File: src/rtl/uart_frame_decoder.sv
// Purpose: parses SYNC, LEN, payload, CHK byte frames and reports good or rejected frames.
// Latency: frame_valid/frame_error pulse one clk after the final byte (or the timeout expiry).
// Backpressure: none; every io_data_valid byte is consumed in its cycle.
module uart_frame_decoder #(
  parameter logic [7:0] SYNC_BYTE      = 8'hA5,
  parameter int         MAX_LEN        = 8,
  parameter int         TIMEOUT_CYCLES = 104_200
) (
  input  logic        clk,
  input  logic        reset,
  input  logic        io_data_valid,
  input  logic [7:0]  io_data_packet,
  output logic        frame_valid,
  output logic [3:0]  frame_len,
  output logic [63:0] frame_data,
  output logic        frame_error,
  output logic [1:0]  error_code
);

  localparam int            CW        = $clog2(TIMEOUT_CYCLES) + 1;
  localparam logic [CW-1:0] TO_LAST   = CW'(TIMEOUT_CYCLES - 1);
  localparam logic [7:0]    MAX_LEN_B = 8'(MAX_LEN);

  typedef enum logic [1:0] {IDLE, GET_LEN, GET_PAYLOAD, GET_CHK} state_t;

  state_t        state_q, state_d;
  logic [3:0]    len_q, len_d;
  logic [3:0]    idx_q, idx_d;
  logic [7:0]    chk_q, chk_d;
  logic [63:0]   buf_q, buf_d;
  logic [CW-1:0] cnt_q, cnt_d;
  logic          frame_valid_q, frame_valid_d;
  logic          frame_error_q, frame_error_d;
  logic [3:0]    frame_len_q, frame_len_d;
  logic [63:0]   frame_data_q, frame_data_d;
  logic [1:0]    error_code_q, error_code_d;

  // Next-state: byte handling per state, otherwise inter-byte timeout tracking.
  always_comb begin
    state_d       = state_q;
    len_d         = len_q;
    idx_d         = idx_q;
    chk_d         = chk_q;
    buf_d         = buf_q;
    cnt_d         = cnt_q;
    frame_valid_d = 1'b0;
    frame_error_d = 1'b0;
    frame_len_d   = frame_len_q;
    frame_data_d  = frame_data_q;
    error_code_d  = error_code_q;

    if (io_data_valid) begin
      // An arriving byte always wins over a timeout expiring in the same cycle.
      cnt_d = '0;
      case (state_q)
        IDLE: begin
          if (io_data_packet == SYNC_BYTE) state_d = GET_LEN;
        end
        GET_LEN: begin
          if (io_data_packet == 8'd0 || io_data_packet > MAX_LEN_B) begin
            frame_error_d = 1'b1;
            error_code_d  = 2'b01;
            state_d       = IDLE;
          end else begin
            len_d   = io_data_packet[3:0];
            chk_d   = io_data_packet;
            idx_d   = 4'd0;
            state_d = GET_PAYLOAD;
          end
        end
        GET_PAYLOAD: begin
          buf_d[{idx_q[2:0], 3'b000} +: 8] = io_data_packet;
          chk_d = chk_q ^ io_data_packet;
          idx_d = idx_q + 4'd1;
          if (idx_q == len_q - 4'd1) state_d = GET_CHK;
        end
        default: begin
          if (io_data_packet == chk_q) begin
            frame_valid_d = 1'b1;
            frame_len_d   = len_q;
            // Slots beyond LEN may hold bytes of an older, longer frame.
            frame_data_d  = '0;
            for (int i = 0; i < 8; i++) begin
              if (i < int'(len_q)) frame_data_d[i*8 +: 8] = buf_q[i*8 +: 8];
            end
          end else begin
            frame_error_d = 1'b1;
            error_code_d  = 2'b10;
          end
          state_d = IDLE;
        end
      endcase
    end else if (state_q != IDLE) begin
      if (cnt_q == TO_LAST) begin
        frame_error_d = 1'b1;
        error_code_d  = 2'b11;
        state_d       = IDLE;
        cnt_d         = '0;
      end else begin
        cnt_d = cnt_q + CW'(1);
      end
    end
  end

  // State and registered outputs; reset aborts any frame without a pulse.
  always_ff @(posedge clk or posedge reset) begin
    if (reset) begin
      state_q       <= IDLE;
      len_q         <= '0;
      idx_q         <= '0;
      chk_q         <= '0;
      buf_q         <= '0;
      cnt_q         <= '0;
      frame_valid_q <= 1'b0;
      frame_error_q <= 1'b0;
      frame_len_q   <= '0;
      frame_data_q  <= '0;
      error_code_q  <= '0;
    end else begin
      state_q       <= state_d;
      len_q         <= len_d;
      idx_q         <= idx_d;
      chk_q         <= chk_d;
      buf_q         <= buf_d;
      cnt_q         <= cnt_d;
      frame_valid_q <= frame_valid_d;
      frame_error_q <= frame_error_d;
      frame_len_q   <= frame_len_d;
      frame_data_q  <= frame_data_d;
      error_code_q  <= error_code_d;
    end
  end

  assign frame_valid = frame_valid_q;
  assign frame_error = frame_error_q;
  assign frame_len   = frame_len_q;
  assign frame_data  = frame_data_q;
  assign error_code  = error_code_q;

endmodule

File: config.mk
export PLATFORM = asap7
export DESIGN_NAME = uart_frame_decoder
export DESIGN_NICKNAME = d
export VERILOG_FILES = /design/src/rtl/uart_frame_decoder.sv
export SDC_FILE = /design/constraint.sdc
export NUM_CORES = 1
export LEC_CHECK = 0
export BUFFER_PORTS_ARGS = -buffer_cell BUFx2_ASAP7_75t_R
export CORE_MARGIN = 1
export CORE_UTILIZATION = 50
export CORNER = BC
export DETAILED_ROUTE_END_ITERATION = 8
export PLACE_DENSITY = 0.75
export SYNTH_ARGS = -nofsm -noshare
export SYNTH_HDL_FRONTEND = slang
export SYNTH_SLANG_ARGS = --single-unit
export TNS_END_PERCENT = 50
File: constraint.sdc
# times in ps, capacitances in fF
create_clock -name clk -period 380 [get_ports clk]
set_clock_uncertainty 20 [all_clocks]
set_input_delay 19 -clock clk [delete_from_list [all_inputs] [get_ports clk]]
set_output_delay 19 -clock clk [all_outputs]
set_load 2 [all_outputs]
* Word level (Yosys, flattened, before mapping)
Cells that the tools add are included.
Storage, ports and cells: register bits 172, input port bits 11, output and inout port bits 72
Cells by class: $add $sub $neg 4, order comparisons 9, eq/ne operators 12, shift operators 2, multiplexer cells 38, bitwise operators 3, reduce and logical (&&, ||, !) cells 15
Operator list (number):
- $mux W8 | 9
- $bwmux W64 | 1
- $shift A8 B8 Y64 const A | 1
- $shiftx A8 B8 Y64 | 1
- $mux W18 | 3
- $mux W2 | 11
- $add A18 B1 Y18 const B | 1
- $eq A18 B17 Y1 const B | 1
- $lt A3 B4 Y1 const A | 4
- $pmux W8 S2 | 1
- $ne A3 B3 Y1 const B | 3
- $reduce_and A3 Y1 | 3
- $eq A8 B8 Y1 | 1
- $eq A8 B8 Y1 const B | 1
- $gt A8 B4 Y1 const B | 1
- $logic_not A8 Y1 | 1
- $lt A1 B4 Y1 const A | 2
- $lt A2 B4 Y1 const A | 2
- $mux W1 | 8
- $neg A6 Y8 | 1
- $pmux W4 S2 | 1
- $reduce_bool A2 Y1 | 4
- $xor A8 B8 Y8 | 1
- $pmux W2 S3 | 1
- 18 further kinds | 20

* Longest topological paths before layout
Gate-level depths: netlist (run 1).
depth after elaboration 5, depth in mapped cells 8, mapped depth without buffers 5

* Worst setup path after synthesis (run 1)
OpenSTA, ideal clock, no wires.
kind flip-flop to flip-flop, start point reg state_q[0], end point reg buf_q[63], library setup time 14.7 ps, arrival 202.6 ps, path slack 142.7 ps, stages on the path, launching flop included 8, cell sequence DFFASRHQNx1 > INVx2 > OR3x1 > OR4x1 > BUFx3 > BUFx3 > NAND2x1 > OA21x2
Between the ends: word-level cells in the longest chain between the ends 2
RTL lines:
- start: declaration | RTL line 26 | state_t state_q, state_d;
- start signal: assignment | RTL line 120 | state_q <= state_d;
- $eq A2 B2 Y1 | RTL line 55 | case (state_q)
- $reduce_and A2 Y1 (no source line)
- end signal: assignment | RTL line 124 | buf_q <= buf_d;
- end: declaration | RTL line 30 | logic [63:0] buf_q, buf_d;
No other way between the ends. A chain may end at the register's enable or synchronous reset.

* Worst setup path in the final report (run 1)
start point reg state_q[1], end point reg frame_data_q[1], in the netlist frame_data[1]
Between the ends: word-level cells in the longest chain between the ends 4, elaborated cells between the ends (all ways) 6, classes of those cells 2 x eq/ne; 1 x bitwise; 3 x reduce/logical
RTL lines:
- $eq A2 B2 Y1, or another cell as far along | RTL line 55
- $reduce_or A3 Y1 (no source line) *
- $not A1 Y1 (no source line) *
- $reduce_and A3 Y1 (no source line) *
- end signal: assignment | RTL line 129 | frame_data_q <= frame_data_d;
- end: declaration | RTL line 35 | logic [63:0] frame_data_q, frame_data_d;
Mark *: on every way between the ends. The rest lies on a longest branch, timed or not.

==> impl_metrics.json, run 1 <==
{
  "row_count": 57,
  "ant_nets": 0,
  "grt_max_degree": 61,
  "design_area_sq_um": 142,
  "min_period_ps": 289,
  "path_clk_slew_ps": 13,
  "ys_top_cells_by_area": "DFFASRHQNx1 54%, OA21x2 11%, OAI21x1 7.4%",
  "die_h_um": 17.5,
  "post-synth-top-area-cell": "DFFASRHQNx1",
  "power.density_mw_per_mm2": 8160,
  "cts_buffers": 17,
  "die_w_um": 17.5,
  "drc_errors": 0,
  "gp_congestion": 0.549,
  "cts_tree": "built",
  "start_kind": "flip-flop",
  "drv_slew": 0,
  "status": "finished, final reports clean",
  "critPathRequiredTime_ps": 407,
  "finalSetupTns_ps": 0,
  "drive_gt1_share_pct": 32.0,
  "hold_class": "input port to flip-flop",
  "max_freq_mhz": 3460,
  "wirelength_um": 2280,
  "m4_length_um": 241,
  "tightest_slew_ps": 123,
  "relSlewSlack_pct": 61.4,
  "yosys_most_used_dff": "DFFASRHQNx1",
  "vdd_ir_drop_max_mv": 3.49,
  "crit_chain": "INVx1 > AND4x1 > AND4x2 > BUFx6f > OA21x2",
  "min_period_over_period_pct": 76.0,
  "setup_viol": 0,
  "cts_resized": 0,
  "max_cap_viol_count": 0,
  "fillers": 1253,
  "worstPathArrival_ps": 316,
  "cts.sinks": 172,
  "synthCells": 778,
  "critPathSlowestCell": "DFFASRHQNx1",
  "firstDrtPassIters": 4,
  "grt_pass1_wl_um": 3690,
  "cts.htree.levels": 4,
  "rsz0062_at_grt": "false",
  "synth-seq-cells": 172,
  "n_antenna_cell": 0,
  "clk_latency_ps": 63,
  "start_util_pct": 50.6,
  "layout.nets": 1055,
  "syn_to_final_growth_pct": 17.8,
  "ys_types": 33,
  "hold_buffers": 42,
  "cp-end-kind": "flip-flop",
  "cts_root_buffer": "BUFx4",
  "synth_area_sq_um": 121,
  "track_usage_pct": 9.25,
  "first_global_vias": 7304,
  "vias": 8015,
  "wl_per_cell_um": 1.94,
  "cp_max_fo": 42,
  "synth_top_area_share_pct": 54.0,
  "io_pins": 83,
  "drtIter0Drc": 218,
  "crit_path_max_incr_delay_ps": 55,
  "yosysSeqAreaShare_pct": 54.0,
  "cts_buffer_depth": 2,
  "hold_viol": 0,
  "critical_path_class": "flip-flop to flip-flop",
  "vias_per_cell": 6.84,
  "routed-wl-m3_um": 1120,
  "synth-warning-count": 1,
  "post_cts.repair.setup_buffers": 0,
  "numPortBuffers": 82,
  "syn_area_per_cell_sq_um": 0.155,
  "wl_m2_um": 859,
  "place_area_sq_um": 134,
  "hpwlAfterDp_um": 1520,
  "p_leak_nw": 75.2,
  "overflow": 0,
  "core_sq_um": 239,
  "synth_async_sr_flop_share_pct": 100,
  "die_area_sq_um": 308
}
cell usage in the layout (no fill, tap or decap), types with 3 or more instances in the layout:
cell type    instances
DFFASRHQNx1        172
TIEHIx1            172
BUFx3                3
OAI21x1             77
NOR2x1              34
INVx1               91
OA21x2             126
BUFx2              128
NAND2x1             56
OR4x1               17
BUFx6f               3
AND3x1              16
XNOR2x2              3
AOI21x1              3
INVx4                4
AND5x1               3
OA211x2              6
AND2x2              17
XOR2x2              15
BUFx10              16
AO21x1              39
OR2x2                4
AND4x1               7
INVx3                3
OR3x1               21
layer usage:
metal	share of wire (%)	up-vias	GRT usage, %
M1	-	2927	-
M2	38	4553	22.8
M3	49	470	18.3
M4	11	65	2.45
M5	2.3	0	1.99
M6	0	0	0
M7	0	-	0
registers in the layout, indices dropped and copies added, names as in the netlist:
register	flops
frame_valid	1
frame_len	4
error_code	2
frame_data	64
buf_q	64
len_q	4
idx_q	4
chk_q	8
frame_error	1
state_q	2
cnt_q	18
Yosys cell counts, types with 2 or more instances:
cell type	n
AO21x1	39
NAND2x1	56
AND5x1	3
BUFx3	16
OA21x2	126
AOI21x1	3
DFFASRHQNx1	172
XOR2x2	15
BUFx2	35
OR5x1	2
OR3x1	21
XOR2x1	2
OAI21x1	77
AND4x1	8
AOI22x1	2
XNOR2x2	3
OA211x2	6
NOR2x1	34
INVx1	92
AND2x2	17
AND3x1	16
OR2x2	4
OR4x1	17
BUFx6f	3
per-stage QoR:
step           util (%)  hold WS [ps]  worst slack [ps]  power (mW)  std cells
5_1_grt            59.6          1.11              81.9        1.19       1171
3_5_place_dp       56.2          18.8               104       0.587       1097
3_3_place_gp       56.2          18.5               106       0.587       1097
2_1_floorplan         -          12.1              17.3       0.581        949
4_1_cts            59.6         0.123               102        1.16       1171
6_report           59.6          2.75              91.1        1.16       1171
worst max-delay path, delay by kind of cell, from the launching register on:
family | cells | cell delay (ps)
AOI/OAI and AO/OA | 1 | 26
buffers and inverters | 2 | 68
DFF | 1 | 55
and+or+nand+nor | 2 | 79
power breakdown:
| part | internal, mW | switching (mW) |
|---|---|---|
| Sequential | 0.478 | 0.0128 |
| Clock | 0.315 | 0.259 |
| Combinational | 0.0344 | 0.0597 |
| Total | 0.828 | 0.331 |
cell type report:
class,instances,area (sq um),area share [%]
clock buffer,24,4.24,2.98
clock inverter,8,0.700,0.492
tap,114,3.32,2.34
inverter,93,4.11,2.89
timing repair buffer,131,10.2,7.16
multi-input combinational,457,46.9,33.0
tie,172,7.52,5.29
sequential,172,65.2,45.9
path summary, 6_finish.rpt:
path,from,end,slack [ps],cells past startpoint
min,io_data_packet[1],chk_q[1],3,5
max reg2reg,state_q[1],frame_data[1],91,5
min in group asynchronous,reset,buf_q[23],5,7
max in group asynchronous,reset,cnt_q[4],282,7
max,state_q[1],frame_data[1],91,5
min reg2reg,error_code[0],error_code[0],21,1
cell families (layout without fill, tap and decap cells):
group / after synthesis / count (layout) / synth area share [%]
AO/OA/AOI/OAI: 257 / 257 / 22.6
AND/OR/NAND/NOR: 180 / 180 / 13.6
flip-flops: 172 / 172 / 54.0
buffers and inverters: 148 / 256 / 7.12
XOR/XNOR: 20 / 20 / 2.68
other: 1 / 172 / 0.0362
(Power assumes the default switching activity.)
==> run 2, diff against run 1 <==
ABC_AREA = 1   (was unset)
PLACE_DENSITY = 0.74   (was 0.75)
clock period = 295 ps   (was 380 ps; I/O delays follow)
==> run 2 against run 1 <==
  * Sequential power grew to 2.5 times the previous value
  * Wire length is 4.3% higher
  * First-iteration DRC count is 3.2% higher
  * Global-route usage is 0.091 points lower
  * Core utilization is 0.37 points higher
  * Worst hold slack better by 0.43 ps
  * Critical endpoint is now buf_q[28]
  * Flip-flop and latch count stayed put
  * Total power grew to 2.7 times the previous value
  * Synthesized cell count is 19% higher
  * Highest routed layer unchanged
  * Count of clock-buffer cells in the layout is 3 lower
==> impl_metrics.json, run 2 <==
{
  "cp_num_cells": 9,
  "synthCells": 928,
  "vias_per_cell": 6.30,
  "numPortBuffers": 82,
  "synth_fa_ha_area_share_pct": 0,
  "drc_errors": 0,
  "cts_tree": "built",
  "critPathSlowestCell": "DFFASRHQNx1",
  "drive_gt1_share_pct": 23.6,
  "synthMostInstantiatedCell": "DFFASRHQNx1",
  "first_global_vias": 7877,
  "finalSetupTns_ps": 0,
  "wl_per_cell_um": 1.75,
  "hold_class": "input port to asynchronous set/reset pin",
  "hold_viol": 0,
  "power.density_mw_per_mm2": 20600,
  "post-synth-top-area-cell": "DFFASRHQNx1",
  "holdWs_ps": 3.18,
  "finalPower_mw": 3.17,
  "vdd_ir_drop_max_mv": 6.37,
  "relSlewSlack_pct": 63.9,
  "path_clk_slew_ps": 14,
  "layout.nets": 1233,
  "worstRegToRegCells": 9,
  "path_buf_inv": 5,
  "wl_m2_um": 862,
  "vias": 8529,
  "design_area_sq_um": 154,
  "max_cap_viol_count": 0,
  "wirelength_um": 2370,
  "status": "finished, final reports clean",
  "critPathRequiredTime_ps": 326,
  "syn_to_final_growth_pct": 17.8,
  "post_cts.repair.setup_buffers": 0,
  "row_count": 59,
  "start_util_pct": 50.9,
  "core_sq_um": 257,
  "firstDrtPassIters": 3,
  "synthXorXnorAreaFrac_pct": 1.73,
  "cts_buffer_depth": 2,
  "cp_max_fo": 17,
  "place_area_sq_um": 144,
  "path_delay_family": "buffers and inverters",
  "synth-simple-area-share_pct": 23.0,
  "hpwlAfterDp_um": 1630,
  "min_period_over_period_pct": 89.4,
  "cp-end-kind": "flip-flop",
  "synth_async_sr_flop_share_pct": 100,
  "synth-seq-cells": 172,
  "layout_setup_ws_ps": 31.2,
  "gp_congestion": 0.542,
  "synth_top_area_share_pct": 49.8,
  "rsz0062_at_grt": "false",
  "max_freq_mhz": 3790,
  "clk_latency_ps": 65,
  "min_period_ps": 264,
  "yosys_most_used_dff": "DFFASRHQNx1",
  "fillers": 1397,
  "dp_slack_ps": 43.7,
  "track_usage_pct": 9.16,
  "die_w_um": 18.2,
  "synth_compound_area_share_pct": 15.8,
  "cts.htree.levels": 4,
  "final_cell_mix": "172 x DFFASRHQNx1, 172 x TIEHIx1, 154 x INVx1",
  "setup_viol": 0,
  "n_antenna_cell": 0,
  "ys_types": 35,
  "critical_path_class": "flip-flop to flip-flop",
  "start_kind": "flip-flop",
  "grt_pass1_wl_um": 3870,
  "synth_comb_area_leader": "simple AND/OR/NAND/NOR gates",
  "crit_path_max_incr_delay_ps": 65,
  "tightest_slew_ps": 115,
  "crit_chain": "INVx3 > NOR2x2 > INVx1 > BUFx3 > OR5x1 > BUFx3 > NAND2x1 > OA21x2 > BUFx2",
  "worstPathArrival_ps": 295,
  "cts_buffers": 17,
  "die_h_um": 18.2,
  "ys_top_cells_by_area": "DFFASRHQNx1 50%, NOR2x1 9.8%, NAND2x1 7.3%",
  "io_pins": 83,
  "drtIter0Drc": 225,
  "routed-wl-m3_um": 1220,
  "m4_length_um": 233,
  "netlist_top_cells_count": "172 x DFFASRHQNx1, 155 x INVx1, 147 x NOR2x1",
  "cts_root_buffer": "BUFx4",
  "yosysSeqAreaShare_pct": 49.8,
  "p_leak_nw": 75.2,
  "synth_area_sq_um": 131,
  "cts.sinks": 172,
  "ant_nets": 0,
  "overflow": 0,
  "grt_max_degree": 49,
  "syn_area_per_cell_sq_um": 0.141,
  "die_area_sq_um": 331,
  "drv_slew": 0,
  "synth-warning-count": 1,
  "crit_top_cell": "BUFx3"
}
run 2: cell count changes after synthesis, moves of 38 or more:
cell and change:
OAI21x1 -38, NAND2x1 +54, OA21x2 -101, NOR2x1 +113
AO21x1 +55, INVx1 +63
run 2: timing repair:
| item | 4_1_cts | 5_1_grt |
|---|---|---|
| gates resized for setup | 0 | 0 |
| hold buffers | 51 | 0 |
| hold endpoints to repair | 258 | 0 |
run 2: worst register-to-register path, delay by kind of cell (launching register included):
kind / cells / stage delay, ps
buffers and inverters: 5 / 90
DFF: 1 / 65
and+or+nand+nor: 3 / 61
AOI/OAI and AO/OA: 1 / 17
run 2: final timing paths:
kind / start / endpoint / slack, ps
worst max-delay path: state_q[0] / buf_q[28] / 31
worst min-delay path: reset / buf_q[18] / 3
worst max register to register: state_q[0] / buf_q[28] / 31
worst min register to register: buf_q[63] / frame_data[63] / 17
max in group asynchronous: reset / buf_q[32] / 198
min in group clk: io_data_packet[5] / buf_q[61] / 6
run 2: where the power goes:
group          leakage, nW  internal, mW  switching [mW]  total, mW
sequential            19.0          1.06           0.178       1.24
clock                 4.95         0.432           0.370      0.802
combinational         51.2         0.509           0.623       1.13
run 2: kinds of logic after synthesis:
logic type | Yosys count
buffers and inverters | 211
flip-flops | 172
other | 1
XOR/XNOR | 14
AO/OA/AOI/OAI | 207
AND/OR/NAND/NOR | 323
run 2: final cells by class:
class / count / area [sq um] / area share, %
tie: 172 / 7.52 / 4.88
clock buffer: 21 / 4.24 / 2.75
timing repair buffer: 152 / 11.5 / 7.48
clock inverter: 11 / 1.97 / 1.28
sequential: 172 / 65.2 / 42.3
tap: 118 / 3.44 / 2.23
inverter: 163 / 7.32 / 4.74
multi-input combinational: 544 / 53.0 / 34.4
run 2: per-stage QoR:
step	util [%]	cells
3_3_place_gp	56.1	1270
5_1_grt	60.0	1353
4_1_cts	60.0	1353
3_5_place_dp	56.1	1270
6_report	60.0	1353
2_1_floorplan	-	1099
run 2: per-layer routing:
layer	global-route usage (%)	vias up	share of wire [%]
M1	-	3269	-
M2	21.5	4756	36
M3	19.1	439	52
M4	2.20	65	9.8
M5	2.01	0	2.2
M6	0	0	0
M7	0	-	0
==> run 3, diff against run 2 <==
CORE_ASPECT_RATIO = 1.2   (was unset)
==> run 3 against run 2 <==
  * Largest power group unchanged
  * Critical path depth down 3
  * Flip-flop and latch count unchanged
  * Sequential share of layout area is 0.22 points higher
  * Core utilization is 0.66 points lower
  * Critical endpoint is now buf_q[2]
  * Highest routed layer unchanged
  * Largest cell class unchanged
  * Die area about the same
==> impl_metrics.json, run 3 (synthesis results as in run 2) <==
{
  "max_cap_viol_count": 0,
  "cts_resized": 0,
  "seqPwrFrac_pct": 39.3,
  "start_kind": "flip-flop",
  "critical_path_class": "flip-flop to flip-flop",
  "cts.sinks": 172,
  "p_sw_share_pct": 37.2,
  "firstDrtPassIters": 4,
  "tightest_slew_ps": 145,
  "comb_power_share_pct": 36.9,
  "core_sq_um": 259,
  "power.density_mw_per_mm2": 20300,
  "numPortBuffers": 82,
  "min_period_ps": 270,
  "drv_slew": 0,
  "r2r-start": "state_q[0]",
  "first_global_vias": 7772,
  "cts_buffers": 17,
  "path_clk_slew_ps": 14,
  "fillers": 1424,
  "holdCritStartpoint": "io_data_packet[2]",
  "drc_errors": 0,
  "min_period_over_period_pct": 91.5,
  "hold_viol": 0,
  "ant_nets": 0,
  "wirelength_um": 2370,
  "syn_to_final_growth_pct": 17.2,
  "drive_gt1_share_pct": 23.5,
  "dp_slack_ps": 33.3,
  "cts_root_buffer": "BUFx4",
  "row_count": 65,
  "track_usage_pct": 9.01,
  "cts_buffer_depth": 2,
  "cp-end-kind": "flip-flop",
  "cp-startpoint": "state_q[0]",
  "hpwlAfterDp_um": 1650,
  "p_int_mw": 1.95,
  "start_util_pct": 50.6,
  "io_pins": 83,
  "drtIter0Drc": 219,
  "cts.htree.levels": 4,
  "rsz0062_at_grt": "false",
  "status": "finished, final reports clean",
  "pwr-share-clk_pct": 23.8,
  "grt_max_degree": 50,
  "die_h_um": 19.7,
  "layout.nets": 1232,
  "die_area_sq_um": 331,
  "finalSetupTns_ps": 0,
  "n_antenna_cell": 0,
  "overflow": 0,
  "vias_per_cell": 6.23,
  "cts_tree": "built",
  "worstPathArrival_ps": 298,
  "vias": 8495,
  "clk_latency_ps": 66,
  "hold_class": "input port to flip-flop",
  "gp_congestion": 0.560,
  "grt_pass1_wl_um": 3820,
  "vdd_ir_drop_max_mv": 6.01,
  "max_freq_mhz": 3700,
  "p_leak_nw": 74.8,
  "final_cell_mix": "172 x DFFASRHQNx1, 172 x TIEHIx1, 154 x INVx1",
  "setup_viol": 0,
  "power_switching_mw": 1.16,
  "die_w_um": 16.8,
  "relSlewSlack_pct": 54.5,
  "wl_per_cell_um": 1.74,
  "cp_max_fo": 16,
  "critPathRequiredTime_ps": 323,
  "layout_setup_ws_ps": 25.1
}
-- run 3: changes by cell type in the layout (fill, tap and decap cells not counted) --
| cell | delta |
|---|---|
| BUFx3 | +2 |
| CKINVDCx5p33 | -2 |
| BUFx2 | -2 |
| INVx3 | +4 |
| CKINVDCx6p67 | -1 |
| BUFx12 | -2 |
-- run 3: final cells by class --
type	instances	area (sq um)	area share, %
multi-input combinational	544	53.0	34.6
timing repair buffer	151	11.5	7.49
sequential	172	65.2	42.5
clock inverter	12	1.27	0.827
inverter	163	7.32	4.77
clock buffer	20	3.85	2.51
tie	172	7.52	4.90
tap	130	3.79	2.47
-- run 3: final timing paths --
path	to	slack [ps]	cells after the start
max in group asynchronous	frame_data[49]	187	7
min in group asynchronous	buf_q[49]	8	7
min reg2reg	frame_data[58]	16	1
max reg2reg	buf_q[2]	25	6
min	len_q[2]	6	6
max	buf_q[2]	25	6
-- run 3: power by group through the flow --
stage | Combinational [mW] | Clock [mW] | Sequential [mW]
finish | 1.15 | 0.740 | 1.22
detailed placement | 1.11 | 0 | 1.24
global route | 1.20 | 0.772 | 1.23
CTS | 1.15 | 0.747 | 1.22
global placement | 1.10 | 0 | 1.24
floorplan | 1.03 | 0 | 1.21
-- run 3: metrics by stage --
step	util (%)	power, mW	std cells	hold WS (ps)	cell area [sq um]
after floorplan	-	2.23	1099	-2.33	138
after global placement	56.0	2.34	1284	18.0	145
after detailed placement	56.0	2.35	1284	18.2	145
after CTS	59.3	3.12	1364	2.24	153
after global routing	59.3	3.21	1364	4.85	153
final	59.3	3.11	1364	6.41	153
-- run 3: worst max-delay path, cell delays in order, from the launching register on --
cell	delay [ps]
DFFASRHQNx1	65
INVx3	13
NOR2x2	9
INVx1	31
OR5x1	79
NOR2x1	15
AO21x1	14
-- run 3: timing repair --
action / 4_1_cts / 5_1_grt
hold buffers: 48 / 0
setup buffers: 0 / 0
hold endpoints to repair: 145 / 0
-- run 3: metal layers --
| metal | track usage (%) | up-vias | routed length [um] |
|---|---|---|---|
| M7 | 0 | - | 0 |
| M6 | 0 | 0 | 0 |
| M5 | 2.30 | 0 | 56 |
| M4 | 2.40 | 69 | 227 |
| M3 | 19.0 | 465 | 1240 |
| M2 | 20.3 | 4694 | 844 |
| M1 | - | 3267 | - |
